[src/rtl/cpu65xx_pkg.sv]
// rtl/cpu65xx_pkg.sv - shared types and constants for the cpu65xx bus responder
package cpu65xx_pkg;

    typedef enum logic [1:0] {
        ST_IDLE = 2'd0,
        ST_REQ  = 2'd1,
        ST_WAIT = 2'd2,
        ST_DONE = 2'd3
    } state_e;

    localparam logic [15:0] VEC_NMI_ADDR  = 16'hFFFA;
    localparam logic [15:0] VEC_RST_ADDR  = 16'hFFFC;
    localparam logic [15:0] VEC_IRQ_ADDR  = 16'hFFFE;
    localparam logic [7:0]  BUS_ERR_RDATA = 8'hFF;

endpackage

[src/rtl/cpu65xx_vec_decode.sv]
// rtl/cpu65xx_vec_decode.sv - hit detect and byte select for the FFFA-FFFF vector override
module cpu65xx_vec_decode
    import cpu65xx_pkg::*;
(
    input  logic [15:0] addr_i,
    input  logic        rd_i,
    input  logic        en_i,
    input  logic [15:0] vec_nmi_i,
    input  logic [15:0] vec_rst_i,
    input  logic [15:0] vec_irq_i,
    output logic        hit_o,
    output logic [7:0]  byte_o
);

    logic [15:0] sel_vec;

    always_comb begin
        sel_vec = vec_nmi_i;
        if (addr_i[15:1] == VEC_RST_ADDR[15:1]) begin
            sel_vec = vec_rst_i;
        end else if (addr_i[15:1] == VEC_IRQ_ADDR[15:1]) begin
            sel_vec = vec_irq_i;
        end
        hit_o  = en_i && rd_i && (addr_i >= VEC_NMI_ADDR);
        // 6502 vectors are little-endian: even address carries the low byte
        byte_o = addr_i[0] ? sel_vec[15:8] : sel_vec[7:0];
    end

endmodule

[src/rtl/cpu65xx_bus_responder.sv]
// rtl/cpu65xx_bus_responder.sv - CPU bus target bridging cycles to a req/ack memory port
module cpu65xx_bus_responder
    import cpu65xx_pkg::*;
#(
    parameter int pAddrWidth = 16,
    parameter int pMinWait   = 0,
    parameter int pTimeout   = 15,
    parameter int pVecOvrEn  = 1
) (
    input  logic                  Clk,
    input  logic                  Rst,
    input  logic                  CpuValid,
    input  logic [pAddrWidth-1:0] CpuAddr,
    input  logic                  CpuW_n,
    input  logic [7:0]            CpuWdata,
    output logic [7:0]            CpuRdata,
    output logic                  CpuRdy,
    output logic                  MemReq,
    output logic                  MemWe,
    output logic [pAddrWidth-1:0] MemAddr,
    output logic [7:0]            MemWdata,
    input  logic [7:0]            MemRdata,
    input  logic                  MemAck,
    input  logic                  VecOvr,
    input  logic [15:0]           VecNmi,
    input  logic [15:0]           VecRst,
    input  logic [15:0]           VecIrq,
    output logic                  BusErr,
    input  logic                  ErrClr
);

    localparam int TW = (pTimeout > 0) ? $clog2(pTimeout + 1) : 1;
    localparam logic [TW-1:0] TMO_LIMIT = TW'(pTimeout);
    localparam logic [3:0]    WAIT_LAST = 4'((pMinWait > 0) ? pMinWait - 1 : 0);

    state_e                  state_q, state_d;
    logic [7:0]              rdata_q, rdata_d;
    logic                    req_q, req_d;
    logic                    we_q, we_d;
    logic                    rd_q, rd_d;
    logic [pAddrWidth-1:0]   addr_q, addr_d;
    logic [7:0]              wdata_q, wdata_d;
    logic                    err_q, err_d;
    logic [TW-1:0]           tmo_q, tmo_d;
    logic [TW-1:0]           tmo_inc;
    logic [3:0]              wait_q, wait_d;
    logic                    err_set;
    logic                    vec_hit;
    logic [7:0]              vec_byte;

    generate
        if (pVecOvrEn != 0) begin : g_vec
            cpu65xx_vec_decode u_vec_decode (
                .addr_i    (CpuAddr[15:0]),
                .rd_i      (CpuW_n),
                .en_i      (VecOvr),
                .vec_nmi_i (VecNmi),
                .vec_rst_i (VecRst),
                .vec_irq_i (VecIrq),
                .hit_o     (vec_hit),
                .byte_o    (vec_byte)
            );
        end else begin : g_no_vec
            assign vec_hit  = 1'b0;
            assign vec_byte = 8'h00;
        end
    endgenerate

    assign tmo_inc = tmo_q + TW'(1);

    always_comb begin
        state_d = state_q;
        rdata_d = rdata_q;
        req_d   = req_q;
        we_d    = we_q;
        rd_d    = rd_q;
        addr_d  = addr_q;
        wdata_d = wdata_q;
        tmo_d   = tmo_q;
        wait_d  = wait_q;
        err_set = 1'b0;

        case (state_q)
            ST_IDLE: begin
                if (CpuValid) begin
                    addr_d  = CpuAddr;
                    wdata_d = CpuWdata;
                    rd_d    = CpuW_n;
                    if (vec_hit) begin
                        rdata_d = vec_byte;
                        state_d = ST_DONE;
                    end else begin
                        req_d   = 1'b1;
                        we_d    = ~CpuW_n;
                        state_d = ST_REQ;
                    end
                end
            end
            ST_REQ: begin
                // an ack arriving on the expiry cycle takes priority over the timeout
                if (MemAck) begin
                    req_d = 1'b0;
                    we_d  = 1'b0;
                    tmo_d = '0;
                    if (rd_q) begin
                        rdata_d = MemRdata;
                    end
                    state_d = (pMinWait > 0) ? ST_WAIT : ST_DONE;
                end else if (pTimeout != 0) begin
                    if (tmo_inc == TMO_LIMIT) begin
                        req_d   = 1'b0;
                        we_d    = 1'b0;
                        tmo_d   = '0;
                        err_set = 1'b1;
                        if (rd_q) begin
                            rdata_d = BUS_ERR_RDATA;
                        end
                        state_d = ST_DONE;
                    end else begin
                        tmo_d = tmo_inc;
                    end
                end
            end
            ST_WAIT: begin
                if (wait_q == WAIT_LAST) begin
                    wait_d  = '0;
                    state_d = ST_DONE;
                end else begin
                    wait_d = wait_q + 4'd1;
                end
            end
            ST_DONE: begin
                state_d = ST_IDLE;
            end
            default: begin
                state_d = ST_IDLE;
            end
        endcase

        err_d = err_set | (err_q & ~ErrClr);
    end

    always_ff @(posedge Clk) begin
        if (Rst) begin
            state_q <= ST_IDLE;
            rdata_q <= 8'h00;
            req_q   <= 1'b0;
            we_q    <= 1'b0;
            rd_q    <= 1'b0;
            addr_q  <= '0;
            wdata_q <= 8'h00;
            err_q   <= 1'b0;
            tmo_q   <= '0;
            wait_q  <= '0;
        end else begin
            state_q <= state_d;
            rdata_q <= rdata_d;
            req_q   <= req_d;
            we_q    <= we_d;
            rd_q    <= rd_d;
            addr_q  <= addr_d;
            wdata_q <= wdata_d;
            err_q   <= err_d;
            tmo_q   <= tmo_d;
            wait_q  <= wait_d;
        end
    end

    assign CpuRdy   = ((state_q == ST_IDLE) && !CpuValid) || (state_q == ST_DONE);
    assign CpuRdata = rdata_q;
    assign MemReq   = req_q;
    assign MemWe    = we_q;
    assign MemAddr  = addr_q;
    assign MemWdata = wdata_q;
    assign BusErr   = err_q;

endmodule

[config.mk]
export PLATFORM = asap7
export DESIGN_NAME = cpu65xx_bus_responder
export DESIGN_NICKNAME = d
export VERILOG_FILES = /design/src/rtl/cpu65xx_pkg.sv /design/src/rtl/cpu65xx_vec_decode.sv /design/src/rtl/cpu65xx_bus_responder.sv
export SDC_FILE = /design/constraint.sdc
export NUM_CORES = 1
export LEC_CHECK = 0
export ABC_CLOCK_PERIOD_IN_PS = 380
export BUFFER_PORTS_ARGS = -buffer_cell BUFx2_ASAP7_75t_R
export CAP_MARGIN = 10
export CORE_UTILIZATION = 46
export CORNER = WC
export DETAILED_ROUTE_END_ITERATION = 8
export PLACE_DENSITY = 0.82
export SLEW_MARGIN = 20
export SYNTH_ARGS = -nofsm -noshare
export SYNTH_HDL_FRONTEND = slang
export SYNTH_SLANG_ARGS = --single-unit
[constraint.sdc]
# times in ps, capacitances in fF
create_clock -name Clk -period 380 [get_ports Clk]
set_input_delay 0 -clock Clk [delete_from_list [all_inputs] [get_ports Clk]]
set_output_delay 0 -clock Clk [all_outputs]
set_load 0.5 [all_outputs]
==> flow_summary.toml, run 1 <==
[outcome]
status = "finished, final reports clean"

[clock_network]
clock-root-buffer = "BUFx2"
cts_htree_levels = 2
clk_pin_slew_ps = 72
clk_latency_ps = 87
clock_sinks = 46
cts_max_path_buffers = 2
cts_inserted_buffers = 5
cts_tree = "built"

[grt]
grt_pass1_wl_um = 1600
grt_max_degree = 27
overflow = 0
track_usage = 0.0892
grt_pass1_vias = 3721

[floorplanning]
pin_count = 123
initial_core_util = 0.475
die_area_um2 = 131
coreArea_um2 = 86.3
die_y_um = 11.4
die_w_um = 11.4
fp-row-count = 34

[synthesis]
seq_area_frac_synth = 0.327
synthTopCellsByArea = "DFFHQNx1 33%, OA211x2 12%, NAND2x1 9.6%, INVx1 6.6%, BUFx2 6.4%"
synth_top_area_frac = 0.327
synth_cells = 365
netlist-cell-type-count = 31
synth-seq-cells = 46
syn-num-nets = 452
syn_area_um2 = 41.0
yosysWarnings = 1
synth_top_area_cell = "DFFHQNx1"
postSynthAreaPerCell_um2 = 0.112

[worst_hold_path]
hp-class = "in -> reg"
worstHoldStart = "MemAck"
hold_path_depth = 5
min_to = "tmo_q[2]"

[place]
io_buffers = 122
globalplace.congestion = 0.558
pre_cts_ws_ps = 11.1
post-dp-hpwl_um = 705
dp.cells = 518

[routing]
avgRoutedWirePerCell_um = 1.54
firstDrtPassIters = 3
drc_errors = 0
num_vias = 3720
routed_wl_um = 954
drt_iter0_drc = 87
vias_per_cell = 5.99
antenna_left = 0

[final_layout]
area_growth_pct = 39.3
diodes = 0
final_cell_count_no_fill = 621
drive_gt1_frac = 0.588
nNetsFinal = 639

[flow_run]
max-cap-violations = 0

[worst_setup_path]
r2r_slack_ps = 10
cp-end-kind = "flop"
r2r-end = "tmo_q[2]"
r2r_start = "state_q[0]"
reg2reg_depth = 6
worstSetupStartpointType = "flop"
cp_max_fo = 20
required_ps = 445
critPathArrivalTime_ps = 435
crit_type = "reg -> reg"
crit_path_start = "state_q[0]"

[timing]
worst_slew_pin_slew_ps = 148
slew-limit-headroom = 0.538
finalMaxSlewViolations = 0
fmax_ghz = 2.71
setup_ws_ps = 10.4
finalHoldViolCount = 0
post-route-min-period_ps = 370
timing.final.crit_share = 0.973
finClkSkew_ps = 9.06
setup_viol = 0

[pwr]
powerDensity_nw_per_um2 = 5490
peakVddDrop_uv = 2460
p_leak_nw = 702
cell families after synthesis:
logic type             count (synthesis)  share of synthesized area
buffers and inverters                116                      0.176
flip-flops                            46                      0.327
AO/OA/AOI/OAI                         95                      0.255
XOR/XNOR                               2                    0.00783
AND/OR/NAND/NOR                      106                      0.233
cell usage after synthesis:
master,count
BUFx6f,2
OR5x1,1
NOR2x1,2
AO21x1,21
NOR2x2,1
OA21x2,7
INVx2,1
OR3x1,14
DFFHQNx1,46
XOR2x2,2
OR2x2,2
OA211x2,43
AND4x1,7
INVx1,62
BUFx12f,1
AOI211x1,1
AND2x2,23
AND3x1,7
AO32x1,8
OR4x1,1
AND3x2,1
AO22x1,1
AOI21x1,2
AO221x1,1
BUFx5,1
AND4x2,2
OAI21x1,11
BUFx4f,1
BUFx3,12
BUFx2,36
NAND2x1,45
report_power, final:
group          switching, mW  internal, mW  total, mW
combinational         0.0427        0.0589      0.102
clock                 0.0409        0.0346     0.0755
sequential           0.00661         0.129      0.136
worst max-delay path by stage:
stage	end	slack [ps]	depth (start not counted)
2_1_floorplan	CpuRdata[0]	-29	8
3_3_place_gp	tmo_q[3]	21	6
3_5_place_dp	tmo_q[3]	11	6
4_1_cts	MemWdata[5]	6	5
5_1_grt	tmo_q[2]	-0.06	6
6_report	tmo_q[2]	10	6
worst max-delay path, cell delays in order, from the launching register on:
cell,delay [ps]
DFFHQNx1,110
INVx2,21
BUFx2,35
NAND2x1,17
BUFx3,57
OR5x1,85
AOI21x1,19
per-stage QoR:
step	utilization	cell area, um2	setup TNS, ps	power [mW]	hold slack [ps]
after floorplan	-	41.1	-238	0.208	-8.68
after detailed placement	0.567	48.9	0	0.226	34.8
after CTS	0.657	56.7	0	0.312	0.521
after global routing	0.662	57.1	-0.0607	0.322	0.454
final	0.662	57.1	0	0.313	2.48
after global placement	0.567	48.9	0	0.225	34.5
layout make-up:
type                    instances  area, um2
well taps                      68       1.98
multi-input cells             203       20.5
fillers                       408       29.2
clock inverters                 2      0.423
inverters                      63       2.78
repair buffers                233       17.2
clock buffers                   6      0.802
flip-flops and latches         46       13.4
layout by cell type (no fill, tap or decap), drive strengths merged:
cell type,synthesis,layout
BUF,53,239
OR5,1,1
OR3,14,14
DFFHQN,46,46
AOI211,1,1
AO221,1,1
OA21,7,7
XOR2,2,2
OR4,1,1
OA211,43,43
AND4,9,9
AO21,21,21
AOI21,2,2
AO32,8,8
NAND2,45,45
AND3,8,8
OR2,2,2
NOR2,3,3
AND2,23,23
INV,63,64
AO22,1,1
OAI21,11,11
CKINVDC,0,1
routing by layer:
| layer | track usage | up-vias | wire, um |
|---|---|---|---|
| M7 | 0 | - | 0 |
| M6 | 0 | 0 | 0 |
| M5 | 0.0382 | 0 | 58 |
| M4 | 0.0433 | 64 | 104 |
| M3 | 0.181 | 238 | 457 |
| M2 | 0.173 | 1863 | 334 |
| M1 | - | 1555 | - |
state kept, by name (all words and copies together), names as in the netlist:
signal    flops
BusErr        1
CpuRdata      8
MemAddr      16
MemReq        1
MemWdata      8
MemWe         1
rd_q          1
state_q       2
tmo_q         4
wait_q        4
repair_timing:
item | in CTS | in global routing
setup buffers | 0 | 1
gates cloned | 0 | 0
resized for setup | 1 | 3
hold endpoints to repair | 37 | 4
endpoints found under the setup margin | 1 | 9
hold buffers | 90 | 4
Note: power is estimated with default switching activity, not from simulation.
==> run 2: changes to the inputs <==
--- a/config.mk
+++ b/config.mk
@@ -8,6 +8,7 @@
 export ABC_CLOCK_PERIOD_IN_PS = 380
 export BUFFER_PORTS_ARGS = -buffer_cell BUFx2_ASAP7_75t_R
 export CAP_MARGIN = 10
+export CORE_ASPECT_RATIO = 1.25
 export CORE_UTILIZATION = 46
 export CORNER = WC
 export DETAILED_ROUTE_END_ITERATION = 8
@@ -16,3 +17,4 @@
 export SYNTH_ARGS = -nofsm -noshare
 export SYNTH_HDL_FRONTEND = slang
 export SYNTH_SLANG_ARGS = --single-unit
+export TNS_END_PERCENT = 100
==> flow_summary.toml, run 2 (synthesis results as in run 1) <==
[outcome]
status = "finished, final reports clean"

[timing]
finalHoldViolCount = 0
post-route-min-period_ps = 367
fmax_ghz = 2.72
finClkSkew_ps = 7.77
setup_ws_ps = 12.5
slew-limit-headroom = 0.529
worst_slew_pin_slew_ps = 151
finalMaxSlewViolations = 0
fin_tns_setup_ps = 0
timing.final.crit_share = 0.967
rsz0062_at_grt = "false"
setup_viol = 0
whs_ps = 1.05

[routing]
drc_errors = 0
num_vias = 3617
m2_length_um = 301
avgRoutedWirePerCell_um = 1.57
top_layer = "M5"
routed_wl_um = 956
antenna_left = 0
vias_per_cell = 5.95
m3_wirelength_um = 502
drt_iter0_drc = 114
firstDrtPassIters = 4
wl_m4_um = 89

[floorplanning]
pin_count = 123
fp-row-count = 38
coreArea_um2 = 85.9
die_y_um = 12.6
initial_core_util = 0.477
die_w_um = 10.4
die_area_um2 = 131

[worst_setup_path]
crit_type = "reg -> reg"
reg2reg_depth = 7
worstSetupStartpointType = "flop"
cp_max_fo = 4
r2r_slack_ps = 13
crit_path_start = "state_q[0]"
cp-end-kind = "flop"
required_ps = 445
critPathArrivalTime_ps = 432
r2r_start = "state_q[0]"

[pwr]
p_leak_nw = 675
powerDensity_nw_per_um2 = 5490
peakVddDrop_uv = 2250

[clock_network]
clock_sinks = 46
cts_tree = "built"
cts_inserted_buffers = 5
cts_htree_levels = 2
clock-root-buffer = "BUFx2"
clk_pin_slew_ps = 66
clk_latency_ps = 83
cts_max_path_buffers = 2

[worst_hold_path]
worstHoldStart = "VecNmi[15]"
hp-class = "in -> reg"
hold_path_depth = 5

[final_layout]
diodes = 0
utilization = 0.646
fill_cells = 450
area_growth_pct = 35.3
final_cell_mix = "213 x BUFx2, 61 x INVx1, 46 x DFFHQNx1"
nNetsFinal = 618
largest_reg_flops = 16
final_cell_count_no_fill = 608
layout_commonest_cell = "BUFx2"
drive_gt1_frac = 0.571

[place]
globalplace.congestion = 0.525
pre_cts_ws_ps = 6.34
io_buffers = 122
post-dp-hpwl_um = 721
dp.cells = 526

[grt]
overflow = 0
grt_pass1_wl_um = 1590
grt_pass1_vias = 3730
track_usage = 0.0902
grt_max_degree = 50

[flow_run]
max-cap-violations = 0
## run 2: worst max-delay path: stages, from the launching register on
cell and delay (ps):
DFFHQNx1 106, BUFx2 40, BUFx2 33, NOR2x1 21, AO221x1 53, AO21x1 40, NAND2x1 16, OA211x2 40
## run 2: timing repair
action,4_1_cts,5_1_grt
hold buffers,69,3
hold endpoints to repair,36,2
setup endpoints to repair,1,4
resized for setup,0,2
setup buffers,1,1
## run 2: area by class of cell
cell class / instances / area [um2] / share of cell area
tap: 76 / 2.22 / 0.0400
clock buffer: 7 / 0.875 / 0.0158
sequential: 46 / 13.4 / 0.242
multi-input combinational: 203 / 20.5 / 0.369
inverter: 63 / 2.78 / 0.0502
clock inverter: 1 / 0.0729 / 0.00131
timing repair buffer: 212 / 15.6 / 0.282
## run 2: path summary, 6_finish.rpt
kind                 endpoint
setup / recovery       MemReq
hold / removal    CpuRdata[7]
setup reg to reg       MemReq
hold reg to reg   CpuRdata[1]
## run 2: through the flow
step	power (mW)	cell area [um2]
3_5_place_dp	0.226	49.1
5_1_grt	0.314	55.5
2_1_floorplan	0.208	41.1
3_3_place_gp	0.225	49.1
6_report	0.305	55.5
4_1_cts	0.304	55.1
## run 2: report_power, final
group	internal, mW	switching (mW)	total, mW	leakage [nW]
registers	0.129	0.00658	0.135	124
logic	0.0557	0.0418	0.0980	534
clock network	0.0342	0.0371	0.0713	16.6
## run 2: metal layers
layer,GRT usage,vias to the layer above
M1,-,1513
M2,0.160,1815
M3,0.201,216
M4,0.0364,73
M5,0.0405,0
M6,0,0
M7,0,-
==> run 3: changes to the inputs <==
--- a/config.mk
+++ b/config.mk
@@ -9,10 +9,12 @@
 export BUFFER_PORTS_ARGS = -buffer_cell BUFx2_ASAP7_75t_R
 export CAP_MARGIN = 10
 export CORE_ASPECT_RATIO = 1.25
+export CORE_MARGIN = 1
 export CORE_UTILIZATION = 46
 export CORNER = WC
 export DETAILED_ROUTE_END_ITERATION = 8
 export PLACE_DENSITY = 0.82
+export SKIP_CTS_REPAIR_TIMING = 1
 export SLEW_MARGIN = 20
 export SYNTH_ARGS = -nofsm -noshare
 export SYNTH_HDL_FRONTEND = slang
==> constraint.sdc (replaced) <==
# times in ps, capacitances in fF
create_clock -name Clk -period 380 [get_ports Clk]
set_input_delay 57 -clock Clk [delete_from_list [all_inputs] [get_ports Clk]]
set_output_delay 57 -clock Clk [all_outputs]
set_load 0.5 [all_outputs]
==> flow_summary.toml, run 3 (synthesis results as in run 1) <==
[outcome]
status = "finished with violations"
violations = "setup timing"

[worst_hold_path]
hold_path_depth = 3
hp-class = "in -> reg"

[floorplanning]
coreArea_um2 = 85.9
die_area_um2 = 131
pin_count = 123
die_w_um = 10.4
fp-row-count = 38
die_y_um = 12.6
initial_core_util = 0.477

[final_layout]
nNetsFinal = 572
drive_gt1_frac = 0.531
final_cell_count_no_fill = 562
largest_reg_flops = 16
diodes = 0
final_cell_mix = "158 x BUFx2, 61 x INVx1, 46 x DFFHQNx1"
layout_commonest_cell = "BUFx2"
area_growth_pct = 27.9

[timing]
setup_viol = 3
post-route-min-period_ps = 394
setup_ws_ps = -13.5
slew-limit-headroom = 0.573
fmax_ghz = 2.54
finalMaxSlewViolations = 0
finClkSkew_ps = 12.4
worst_slew_pin_slew_ps = 137
finalHoldViolCount = 0
rsz0062_at_grt = "true"
timing.final.crit_share = 1.04

[routing]
routed_wl_um = 885
firstDrtPassIters = 2
vias_per_cell = 6.05
avgRoutedWirePerCell_um = 1.57
drt_iter0_drc = 91
drc_errors = 0
num_vias = 3401
antenna_left = 0

[clock_network]
cts_max_path_buffers = 2
clock_sinks = 46
clock-root-buffer = "BUFx2"
clk_latency_ps = 90
cts_tree = "built"
cts_htree_levels = 2
clk_pin_slew_ps = 79
cts_inserted_buffers = 5

[grt]
grt_pass1_wl_um = 1420
grt_max_degree = 50
track_usage = 0.0804
grt_pass1_vias = 3380
overflow = 0

[worst_setup_path]
crit_slowest_cell = "DFFHQNx1"
r2r_slack_ps = -8
crit_type = "reg -> out"
critical-path-max-stage-delay_ps = 114
worstSetupStartpointType = "flop"
crit_top_cell = "BUFx3"
reg2reg_depth = 6
crit_path_end = "CpuRdy"
required_ps = 323
path_cells = "BUFx3 > OR2x2 > OAI21x1 > BUFx3"
r2r-end = "wait_q[3]"
cp-end-kind = "output port"
r2r_start = "state_q[1]"
cp_max_fo = 5
critPathArrivalTime_ps = 337
crit_path_start = "state_q[0]"

[pwr]
p_leak_nw = 649
peakVddDrop_uv = 1980
powerDensity_nw_per_um2 = 5780
finalPower_mw = 0.303

[place]
post-dp-hpwl_um = 710
dp.cells = 535
globalplace.congestion = 0.528
pre_cts_ws_ps = -22.3
io_buffers = 122

[flow_run]
max-cap-violations = 0
run 3: cell types whose count changed in the layout (fill, tap and decap cells not counted):
cell	change
BUFx4f	+1
INVx6	+1
BUFx6f	+1
INVx5	+1
BUFx5	+1
BUFx2	-55
INVx3	-1
BUFx3	+5
run 3: layout make-up:
| type | count | area (um2) |
|---|---|---|
| Timing Repair Buffer | 166 | 12.5 |
| Multi-Input combinational cell | 203 | 20.5 |
| Clock buffer | 6 | 0.802 |
| Fill cell | 483 | 33.5 |
| Sequential cell | 46 | 13.4 |
| Tap cell | 76 | 2.22 |
| Inverter | 63 | 2.78 |
| Clock inverter | 2 | 0.219 |
run 3: worst min path at each step:
stage	startpoint	endpoint	slack, ps
detailed placement	rd_q	rd_q	86
CTS	Rst	tmo_q[2]	-16
floorplan	Rst	tmo_q[2]	48
global placement	rd_q	rd_q	86
finish	Rst	BusErr	6
global route	CpuWdata[6]	MemWdata[6]	0.2
run 3: metal layers:
metal / vias to the layer above / track usage / wire length (um)
M1: 1421 / - / -
M2: 1693 / 0.145 / 285
M3: 201 / 0.166 / 438
M4: 82 / 0.0385 / 88
M5: 4 / 0.0454 / 71
M6: 0 / 0 / 0
M7: - / 0 / 0
run 3: worst max-delay path, delay by kind of cell (launching register included):
family,cells,cell delay [ps]
AOI/OAI and AO/OA,1,14
and+or+nand+nor,1,44
DFF,1,114
buffers and inverters,2,73
run 3: per-stage QoR:
| step | hold WS (ps) | TNS [ps] | cell area (um2) | utilization |
|---|---|---|---|---|
| after detailed placement | 85.8 | -141 | 49.9 | 0.581 |
| after global routing | 0.230 | -60.1 | 52.4 | 0.610 |
| after CTS | -15.9 | -30.8 | 50.9 | 0.593 |
| after global placement | 85.6 | -125 | 49.9 | 0.581 |
| final | 5.86 | -22.9 | 52.4 | 0.610 |
| after floorplan | 48.3 | -238 | 41.1 | - |
run 3: report_power, final:
part / switching (mW) / internal, mW / total, mW
registers: 0.00663 / 0.129 / 0.136
logic: 0.0397 / 0.0513 / 0.0915
clock network: 0.0413 / 0.0347 / 0.0760
total: 0.0876 / 0.215 / 0.303
